`config.mk`:
```
export PLATFORM = ihp-sg13g2
export DESIGN_NAME = ram_fifo_ctrl
export DESIGN_NICKNAME = d
export VERILOG_FILES = /design/src/rtl/ram_fifo_ctrl.sv
export SDC_FILE = /design/constraint.sdc
export NUM_CORES = 1
export LEC_CHECK = 0
export BUFFER_PORTS_ARGS = -buffer_cell sg13g2_buf_2
export CORE_AREA = 22 22 124 117
export CTS_CLUSTER_SIZE = 4
export DETAILED_ROUTE_END_ITERATION = 8
export DIE_AREA = 0 0 146 139
export PLACE_DENSITY_LB_ADDON = 0.08
export SLEW_MARGIN = 20
export SYNTH_ARGS = -nofsm -noshare
export SYNTH_HDL_FRONTEND = slang
export SYNTH_SLANG_ARGS = --single-unit
export TNS_END_PERCENT = 10
```
`constraint.sdc`:
```
create_clock -name clk -period 3.3 [get_ports clk]
set_input_delay 0.495 -clock clk [delete_from_list [all_inputs] [get_ports clk]]
set_output_delay 0.495 -clock clk [all_outputs]
set_load 0.02 [all_outputs]
```
`src/rtl/ram_fifo_ctrl.sv`:
```
// ram_fifo_ctrl: turns a 2**AW x DW dual-port RAM into a valid/ready FIFO.
// Define RAMFIFO_FLUSH_EN to add a synchronous flush input.
module ram_fifo_ctrl #(
   parameter int AW = 7,
   parameter int DW = 8
) (
   input  logic          clk,
   input  logic          rst_n,
`ifdef RAMFIFO_FLUSH_EN
   input  logic          flush,
`endif
   input  logic          wr_valid,
   output logic          wr_ready,
   input  logic [DW-1:0] wr_data,
   output logic          rd_valid,
   input  logic          rd_ready,
   output logic [DW-1:0] rd_data,
   output logic [AW-1:0] ram_wa,
   output logic [DW-1:0] ram_wd,
   output logic          ram_we,
   output logic [AW-1:0] ram_ra,
   input  logic [DW-1:0] ram_q,
   output logic [AW+1:0] level
);

   localparam logic [AW:0] LP_FULL = {1'b1, {AW{1'b0}}};

   logic [AW-1:0] r_wptr;
   logic [AW-1:0] r_rptr;
   logic [AW:0]   r_mem_cnt;
   logic          r_inflight;
   logic [1:0]    r_out_occ;
   logic [DW-1:0] r_head;
   logic [DW-1:0] r_skid;

   logic          w_flush;
   logic          w_push;
   logic          w_pop;
   logic          w_fetch;
   logic [1:0]    w_occ_nxt;
   logic [2:0]    w_pend;

`ifdef RAMFIFO_FLUSH_EN
   assign w_flush = flush;
`else
   assign w_flush = 1'b0;
`endif

   assign wr_ready  = (r_mem_cnt != LP_FULL) & ~w_flush;
   assign w_push    = wr_valid & wr_ready;
   assign rd_valid  = (r_out_occ != 2'd0);
   assign w_pop     = rd_valid & rd_ready;
   assign w_occ_nxt = r_out_occ - {1'b0, w_pop};
   assign w_pend    = {1'b0, w_occ_nxt} + {2'b00, r_inflight};
   // Keep at most two words between the output stage and the RAM pipe
   assign w_fetch   = (r_mem_cnt != '0) & (w_pend < 3'd2) & ~w_flush;

   assign ram_we  = w_push;
   assign ram_wa  = r_wptr;
   assign ram_wd  = wr_data;
   assign ram_ra  = r_rptr;
   assign rd_data = r_head;

   assign level = {1'b0, r_mem_cnt}
                + {{(AW+1){1'b0}}, r_inflight}
                + {{AW{1'b0}}, r_out_occ};

   always_ff @(posedge clk or negedge rst_n) begin
      if (!rst_n) begin
         r_wptr     <= '0;
         r_rptr     <= '0;
         r_mem_cnt  <= '0;
         r_inflight <= 1'b0;
         r_out_occ  <= 2'd0;
      end else if (w_flush) begin
         r_wptr     <= '0;
         r_rptr     <= '0;
         r_mem_cnt  <= '0;
         r_inflight <= 1'b0;
         r_out_occ  <= 2'd0;
      end else begin
         if (w_push)
            r_wptr <= r_wptr + 1'b1;
         if (w_fetch)
            r_rptr <= r_rptr + 1'b1;
         unique case ({w_push, w_fetch})
            2'b10:   r_mem_cnt <= r_mem_cnt + 1'b1;
            2'b01:   r_mem_cnt <= r_mem_cnt - 1'b1;
            default: r_mem_cnt <= r_mem_cnt;
         endcase
         r_inflight <= w_fetch;
         r_out_occ  <= w_pend[1:0];
      end
   end

   // Head is refilled from skid on pop, else from the returning RAM word
   always_ff @(posedge clk or negedge rst_n) begin
      if (!rst_n) begin
         r_head <= '0;
         r_skid <= '0;
      end else if (!w_flush) begin
         if (w_pop && (r_out_occ == 2'd2))
            r_head <= r_skid;
         else if (r_inflight && (w_occ_nxt == 2'd0))
            r_head <= ram_q;
         if (r_inflight && (w_occ_nxt == 2'd1))
            r_skid <= ram_q;
      end
   end

endmodule

```
# == After elaboration in Yosys (flattened, before gate mapping) ==
# Index checks and enable logic that the tools add are counted.
# totals
inputBits,20
register_bits,41
output_inout_bits,42
# classes
add_sub_neg,8
n_eq_ne,5
magnitude_cmp,1
n_bitwise,3
n_mux,3
n_reduce_logical,8
# ops
operator,count
8-bit 2-to-1 mux,2
8-bit one-hot mux with 2 select lines,1
7-bit by 1-bit adder with 7-bit output (second input constant),2
8-bit by 1-bit adder with 9-bit output,1
9-bit by 2-bit adder with 9-bit output,1
8-bit by 1-bit adder with 8-bit output (second input constant),1
8-bit inequality test (second input constant),1
8-bit nonzero test,1
8-bit by 1-bit subtractor with 8-bit output (second input constant),1
2-bit nonzero test,3
2-bit by 1-bit equality test with 1-bit output (second input constant),2
2-bit equality test (second input constant),2
2-bit by 1-bit adder with 3-bit output,1
1-bit AND,3
1-bit logical AND,3
3-bit by 2-bit < comparator with 1-bit output (second input constant),1
2-bit zero test,1
2-bit by 1-bit subtractor with 2-bit output,1

# == Depth between registers and ports, before layout ==
# Gate-level depths: netlist (run 1).
# depth
word_depth,8
depth_mapped,8

# == Least setup slack after synthesis (run 1) ==
# OpenSTA, ideal clock, no wires.
# synth_path
path_kind,register to output
from,register r_out_occ[0]
to,output port level[8]
path_buffers,1
arrival_time_ns,1.062
stages_incl_launch_ff,7
path_slack_ns,1.743
cell_sequence,dfrbpq_1 -> buf_2 -> a21o_1 -> o21ai_1 -> o21ai_1 -> nand3_1 -> nor3_1
# synth_between
elab_chain_len,1
# synth_rtl
item,line_no,source
start: declaration,32,logic [1:0] r_out_occ;
start signal: assignment,92,r_out_occ <= w_pend[1:0];
9-bit by 2-bit adder with 9-bit output,66,"+ {{AW{1'b0}}, r_out_occ};"
end: declaration,23,output logic [AW+1:0] level
# Every way passes these cells.

# == Worst setup path after layout (run 1) ==
# Ends and elaborated chain as after synthesis.

==> results.cfg, run 1 <==
[routing]
metal3WireLength_um = 3250
drt_drc_violations_left = 0
detail_route.vias_per_cell = 5.75
ant_nets_after_route = 0
first_pass_iters = 4
routed_wl_um = 6840
num_vias = 1513
route.layer.metal2.wl_um = 3530
metal4_wirelength_um = 51
drt-initial-drc-count = 86
routedWlPerCell_um = 26.0

[floorplan]
floorplan.rows = 24
core_um2 = 9230
chipWidth_um = 146
ios = 62
die_area_um2 = 20300
tap-cell-count = 0
initial_core_util_pct = 44.2
die-height_um = 139

[clock_network]
post_cts_resize_count = 0
htree_levels = 3
tritoncts_clock_tree = done
holdBufCountCts = 0
insertion_delay_ns = 0.23
cts_buffer_depth = 2
cts.root.buffer_cell = buf_4
cts_setup_buffers = 0
clock_sinks = 41
clkTransAtPathRegs_ns = 0.04
number_of_clock_buffers_inserted_by_tritoncts = 9

[setup_path]
critical_path_arrival_ns = 1.44
worst_path_dominant_cell_family = compound AO/OA/AOI/OAI gates
critPathMostFrequentCell = o21ai_1
critPathSlowestCell = o21ai_1
path_max_fanout = 6
critical_path.cell_chain = a21o_1 > o21ai_1 > o21ai_1 > nand3_1 > nor3_1 > buf_2
crit_path_end_kind = primary output
critical_path_required_ns = 2.80
crit_path_max_incr_delay_ns = 0.33
crit_path_start_kind = flop
timing.critical_path.buf_inv = 1
critical_path_class = reg -> out

[timing]
final_min_period_over_clock_period_pct = 58.6
timing.final.max_slew_violations = 0
max-slew-margin-rel_pct = 75.9
skew_ns = 0.00430
fmaxAchievable_mhz = 517
post-route-min-period_ns = 1.93
drv_fanout = 0
timing.setup.tns_ns = 0
finalHoldViolCount = 0
hold_ws_ns = 0.279
setup_viol = 0
rsz_0062_raised_after_global_routing = no
tightestPinTransition_ns = 0.604

[placed_design]
buffer_ports.inserted = 45
detailed_place_hpwl_um = 5290
place_congestion = 0.531

[run_status]
outcome = finished clean

[synth]
synthDominantAreaCellType = dfrbpq_1
yosys_warnings = 1
synth.net_count = 227
yosys_cell_types = 31
post_synthesis_cell_area_um2 = 4080
sequential_fraction_of_the_synthesis_area_pct = 49.2
synth_top_cells_by_area = dfrbpq_1, mux2_1, xnor2_1
synth_top_flop_cell = dfrbpq_1
yosys_register_bits = 41
syn_avg_cell_area_um2 = 19.7
syn_inst = 207
synth.top_cell.area_share_pct = 49.2

[job]
max_cap_viol_count = 0

[global_route]
first_global_vias = 1690
total_routing_resource_utilization_after_global_routing_pct = 4.90
largest_net_degree_at_the_start_of_global_routing = 9
grt_overflow_total = 0
antenna_violations_before_repair = 0
grt_pass1_wl_um = 10800

[power]
power_density_nw_per_um2 = 497
max-vdd-ir-drop_v = 0.00512
cellLeakagePower_nw = 317

[cells_and_area]
diodes = 0
flow.area_growth_from_synthesis_pct = 10.2
fin_nets = 278
drive_gt1_share_pct = 22.1

[min_path]
worstHoldPathType = reg -> reg
-- synth_stat cells (5+ instances only) --
master and instances:
dfrbpq_1 41, mux2_1 29, xnor2_1 24, nand2_1 14, nand3_1 10, buf_1 9, o21ai_1 8, xor2_1 8
and2_1 6, nor2_1 6, a21o_1 5, inv_1 5, nand4_1 5
-- metrics by stage --
stage / cell area, um2 / cells / setup slack [ns] / total power [mW] / util [%]
floorplan: 4080 / 207 / 1.74 / 1.81 / -
global placement: 4330 / 247 / 1.61 / 2.04 / 46.9
detailed placement: 4330 / 247 / 1.64 / 2.04 / 46.9
CTS: 4500 / 263 / 1.33 / 2.27 / 48.7
global route: 4500 / 263 / 1.21 / 2.38 / 48.7
finish: 4500 / 263 / 1.37 / 2.23 / 48.7
-- flip-flops by register name, summed over array words and instances (netlist names) --
name        cells
ram_ra          7
r_skid          8
ram_wa          7
r_inflight      1
r_mem_cnt       8
rd_data         8
r_out_occ       2
-- path summary, 6_finish.rpt --
check	startpoint	endpoint	slack (ns)	cells past startpoint
min in group asynchronous	rst_n	r_mem_cnt[4]	0.50	1
max	r_out_occ[0]	level[8]	1.37	6
max reg2reg	r_inflight	r_mem_cnt[4]	1.85	7
max in group asynchronous	rst_n	rd_data[1]	2.04	4
min reg2reg	ram_ra[6]	ram_ra[6]	0.28	1
min	ram_ra[6]	ram_ra[6]	0.28	1
-- layout by cell type, fill, tap and decap left out, types with 2 or more instances in the layout --
master	synthesis	final
buf_2	3	45
dfrbpq_1	41	41
mux2_1	29	29
xnor2_1	24	24
nand2_1	14	14
buf_1	9	14
inv_1	5	12
nand3_1	10	10
buf_4	2	9
o21ai_1	8	8
xor2_1	8	8
nor2_1	6	6
and2_1	6	6
a21o_1	5	5
nand4_1	5	5
nor3_1	4	4
nand2b_1	4	4
a21oi_1	4	4
a22oi_1	2	2
and4_1	2	2
nand3b_1	2	2
a221oi_1	2	2
-- cell families after synthesis --
family,Yosys count,share of synthesized area [%]
AND/OR/NAND/NOR,59,13.5
multiplexers,29,12.9
AO/OA/AOI/OAI,21,5.47
buffers and inverters,25,7.52
XOR/XNOR,32,11.4
flip-flops,41,49.2
-- cell type report --
class | count | area (um2)
fill | 547 | 4740
timing repair buffer | 59 | 510
inverter | 6 | 45.4
clock buffer | 9 | 131
sequential | 41 | 2010
clock inverter | 7 | 38.1
multi-input combinational | 141 | 1760
-- metal layers --
layer	track usage (%)	vias to the layer above	share of wire [%]
Metal1	-	841	-
Metal2	11.4	659	52
Metal3	8.48	13	48
Metal4	0.0228	0	0.75
Metal5	0	-	0
-- report_power, final --
| part | total [mW] | switching (mW) | internal, mW |
|---|---|---|---|
| clock | 0.224 | 0.117 | 0.106 |
| sequential | 1.15 | 0.136 | 1.01 |
| combinational | 0.859 | 0.436 | 0.424 |
| total | 2.23 | 0.689 | 1.54 |
Power figures use the tool's default switching activity.
==> run 2, diff against run 1 <==
- clock period: 3.3 -> 1.6 ns (I/O delays scaled with it)
==> run 2 against run 1 <==
  * Core utilization grew 0.92 points
  * Register-to-register slack lost 1.6 ns
  * Clock skew grew 0.00082 ns
  * Final area grew 1.9%
  * Non-clock buffer count grew 7
==> results.cfg, run 2 (synthesis results as in run 1) <==
[setup_path]
critical_path_class = reg -> out
timing.critical_path.buf_inv = 1
path_max_fanout = 6
crit_path_start_kind = flop
critPathSlowestCell = and4_2
critical_path_required_ns = 1.36
worst_path_dominant_cell_family = simple AND/OR/NAND/NOR gates
crit_path_end_kind = primary output
critical_path.cell_chain = nor4_2 > and4_2 > nor2_2 > buf_2
crit_path_max_incr_delay_ns = 0.34
critical_path_arrival_ns = 1.24

[routing]
routedWlPerCell_um = 25.0
detail_route.vias_per_cell = 5.68
drt-initial-drc-count = 70
routed_wl_um = 6760
drt_drc_violations_left = 0
first_pass_iters = 4
route.layer.metal2.wl_um = 3540
metal3WireLength_um = 3180
ant_nets_after_route = 0
num_vias = 1533
metal4_wirelength_um = 43

[placed_design]
detailed_place_hpwl_um = 5320
buffer_ports.inserted = 45
place_congestion = 0.534

[job]
max_cap_viol_count = 0

[timing]
setup_viol = 0
tightestPinTransition_ns = 0.606
max-slew-margin-rel_pct = 75.8
post-route-min-period_ns = 1.48
finalHoldViolCount = 0
timing.final.max_slew_violations = 0
final_min_period_over_clock_period_pct = 92.5
drv_fanout = 0
timing.setup.tns_ns = 0
fmaxAchievable_mhz = 676
skew_ns = 0.00512

[cells_and_area]
layout_commonest_cell = buf_2
drive_gt1_share_pct = 24.4
postLayoutCoreUtil_pct = 49.6
flow.area_growth_from_synthesis_pct = 12.3
fin_nets = 285
final_cell_mix = buf_2, dfrbpq_1, mux2_1
diodes = 0

[clock_network]
tritoncts_clock_tree = done
holdBufCountCts = 0
cts.root.buffer_cell = buf_4
cts_buffer_depth = 2
clkTransAtPathRegs_ns = 0.04
insertion_delay_ns = 0.23
htree_levels = 3
clock_sinks = 41
number_of_clock_buffers_inserted_by_tritoncts = 9

[power]
power_density_nw_per_um2 = 1020
report.power.total_mw = 4.68
max-vdd-ir-drop_v = 0.00704
cellLeakagePower_nw = 313

[floorplan]
chipWidth_um = 146
die_area_um2 = 20300
ios = 62
tap-cell-count = 0
die-height_um = 139
core_um2 = 9230
floorplan.rows = 24
initial_core_util_pct = 44.2

[global_route]
largest_net_degree_at_the_start_of_global_routing = 9
total_routing_resource_utilization_after_global_routing_pct = 4.66
first_global_vias = 1630
antenna_violations_before_repair = 0
grt_overflow_total = 0
grt_pass1_wl_um = 10300

[run_status]
outcome = finished clean

[min_path]
worstHoldPathType = in -> async
run 2: power breakdown:
group	internal [mW]	switching [mW]	total, mW
logic	0.933	0.919	1.85
registers	2.10	0.273	2.37
clock network	0.220	0.236	0.456
run 2: worst register-to-register path, delay by kind of cell (launching register included):
family                 cells  stage delay [ns]
muxes                      1             0.27
buffers and inverters      1             0.13
DFF                        1             0.24
AOI/OAI and AO/OA          1             0.48
and+or+nand+nor            1             0.10
run 2: cell type report:
cell class / instances / area, um2
Clock buffer: 9 / 131
Clock inverter: 7 / 38.1
Fill cell: 541 / 4650
Inverter: 6 / 45.4
Multi-Input combinational cell: 141 / 1770
Sequential cell: 41 / 2010
Timing Repair Buffer: 66 / 588
run 2: worst paths after layout:
path	cells past startpoint	end	slack, ns	start
max	4	ram_we	0.12	r_mem_cnt[0]
min	1	r_mem_cnt[1]	0.21	rst_n
max reg2reg	4	rd_data[2]	0.26	r_out_occ[1]
min reg2reg	1	ram_ra[6]	0.28	ram_ra[6]
max in group asynchronous	3	rd_data[7]	0.98	rst_n
min in group clk	2	r_skid[4]	0.21	ram_q[4]
run 2: what timing repair did:
action,4_1_cts,5_1_grt
setup buffers,1,0
gates resized for setup,0,7
endpoints found under the setup margin,4,7
pin swaps,1,0
run 2: metrics by stage:
stage               instance area [um2]  setup slack (ns)  hold WS (ns)  instances
global route                       4580          -0.00266         0.184        270
floorplan                          4080             0.298         0.299        207
global placement                   4380             0.240         0.268        253
detailed placement                 4380             0.217         0.268        253
CTS                                4560            0.0247         0.196        270
finish                             4580             0.120         0.205        270
run 2: layer usage:
metal	global-route usage [%]	part of all wire (%)	vias to the layer above
Metal1	-	-	856
Metal2	10.6	52	655
Metal3	8.29	47	22
Metal4	0.0228	0.64	0
Metal5	0	0	-
==> run 3, diff against run 2 <==
- CORE_AREA: 22 22 124 117 -> 22 22 120 113
- DIE_AREA: 0 0 146 139 -> 0 0 142 135
==> run 3 against run 2 <==
  * Hold slack better by 0.0018 ns
  * Via count increased by 4.8%
  * Combinational power barely moved
  * Final area fell by 0.36%
  * Sequential power is essentially flat
  * Critical path type unchanged
  * Largest power group unchanged
  * Highest routed layer unchanged
==> results.cfg, run 3 (synthesis results as in run 1) <==
[run_status]
outcome = finished clean

[cells_and_area]
fill_cell_count = 496
diodes = 0
postLayoutCoreUtil_pct = 53.6
drive_gt1_share_pct = 23.6
final_cells = 271
final_cell_mix = buf_2, dfrbpq_1, mux2_1
multi_input_area_um2 = 1770
post-route-cell-area_um2 = 4570
regArea_um2 = 2010
fin_nets = 286
flow.area_growth_from_synthesis_pct = 11.9
layout_commonest_cell = buf_2

[setup_path]
critPathSlowestCell = dfrbpq_1
critical_path_arrival_ns = 1.27
path_max_fanout = 4
critical_path_class = reg -> out
critPathMostFrequentCell = buf_2
crit_path_end_kind = primary output
crit_path_start_kind = flop
timing.critical_path.buf_inv = 3
worst_path_dominant_cell_family = buffers and inverters
critical_path.cell_chain = a21o_1 > o21ai_1 > o21ai_1 > buf_2 > buf_2 > nand2_1 > xnor2_1 > buf_2
critical_path_required_ns = 1.36
crit_path_max_incr_delay_ns = 0.24

[timing]
skew_ns = 0.00898
drv_fanout = 0
fmaxAchievable_mhz = 663
post-route-min-period_ns = 1.51
final_min_period_over_clock_period_pct = 94.2
finalHoldViolCount = 0
timing.setup.tns_ns = 0
setup_viol = 0
max-slew-margin-rel_pct = 78.4
tightestPinTransition_ns = 0.541
timing.final.max_slew_violations = 0

[floorplan]
chipWidth_um = 142
ios = 62
tap-cell-count = 0
initial_core_util_pct = 47.9
floorplan.rows = 23
die-height_um = 135
die_area_um2 = 19200
core_um2 = 8510

[clock_network]
cts.root.buffer_cell = buf_4
clock_sinks = 41
cts_buffer_depth = 2
insertion_delay_ns = 0.23
tritoncts_clock_tree = done
clkTransAtPathRegs_ns = 0.04
htree_levels = 3
number_of_clock_buffers_inserted_by_tritoncts = 9

[global_route]
first_global_vias = 1670
grt_overflow_total = 0
total_routing_resource_utilization_after_global_routing_pct = 5.19
grt_pass1_wl_um = 10700
largest_net_degree_at_the_start_of_global_routing = 9
antenna_violations_before_repair = 0

[routing]
routed_wl_um = 7040
first_pass_iters = 4
drt-initial-drc-count = 84
highest_routed_layer = Metal4
routedWlPerCell_um = 26.0
drt_drc_violations_left = 0
num_vias = 1607
detail_route.vias_per_cell = 5.93
route.layer.metal2.wl_um = 3690
ant_nets_after_route = 0
metal4_wirelength_um = 79
metal3WireLength_um = 3270

[power]
power_density_nw_per_um2 = 1020
cellLeakagePower_nw = 268
max-vdd-ir-drop_v = 0.00967
report.power.total_mw = 4.67

[min_path]
worstHoldPathType = in -> reg

[placed_design]
detailed_place_hpwl_um = 5290
buffer_ports.inserted = 45
dpl_cell_area_um2 = 4340
place_congestion = 0.498
numPlacedInstances = 249

[job]
max_cap_viol_count = 0
-- run 3: cell count changes in the layout (fill, tap and decap cells not counted) --
cell	change
buf_2	+2
buf_4	-1
dfrbpq_2	-2
buf_8	-1
dfrbpq_1	+2
buf_1	+1
-- run 3: layer usage --
metal	track usage, %	vias to the layer above
Metal2	12.5	721
Metal1	-	864
Metal5	0	-
Metal4	0.124	0
Metal3	8.61	22
-- run 3: through the flow --
stage / hold slack (ns) / setup slack (ns)
final: 0.207 / 0.0926
after global routing: 0.181 / -0.000445
after CTS: 0.197 / -0.0205
after detailed placement: 0.271 / 0.227
after global placement: 0.270 / 0.189
after floorplan: 0.299 / 0.298
-- run 3: final timing paths --
| check | slack, ns | end | from | cells after the start |
|---|---|---|---|---|
| min | 0.21 | r_skid[4] | ram_q[4] | 2 |
| max | 0.09 | level[3] | r_mem_cnt[0] | 8 |
| min in group asynchronous | 0.24 | ram_wa[1] | rst_n | 1 |
| max in group asynchronous | 0.90 | ram_ra[1] | rst_n | 3 |
| max reg2reg | 0.23 | ram_ra[5] | r_inflight | 6 |
| min reg2reg | 0.28 | ram_ra[6] | ram_ra[6] | 1 |
-- run 3: worst register-to-register path, delay by kind of cell (launching register included) --
family	cells	stage delay, ns
simple gates	2	0.33
compound gates	2	0.48
buf+inv	1	0.14
xor+xnor	1	0.11
flops	1	0.20
-- run 3: repair_timing --
action | 4_1_cts | 5_1_grt
hold buffers | 0 | 0
endpoints found under the setup margin | 4 | 8
pin swaps | 1 | 3
gates resized for setup | 1 | 2
setup buffers | 0 | 6
-- run 3: final cells by class --
class,instances,area share (%)
clock buffer,9,2.86
inverter,6,0.994
sequential,41,44.0
clock inverter,7,0.835
timing repair buffer,67,12.6
multi-input combinational,141,38.7
-- run 3: where the power goes --
| group | switching [mW] | internal (mW) |
|---|---|---|
| sequential | 0.296 | 2.09 |
| clock | 0.238 | 0.220 |
| combinational | 0.919 | 0.908 |
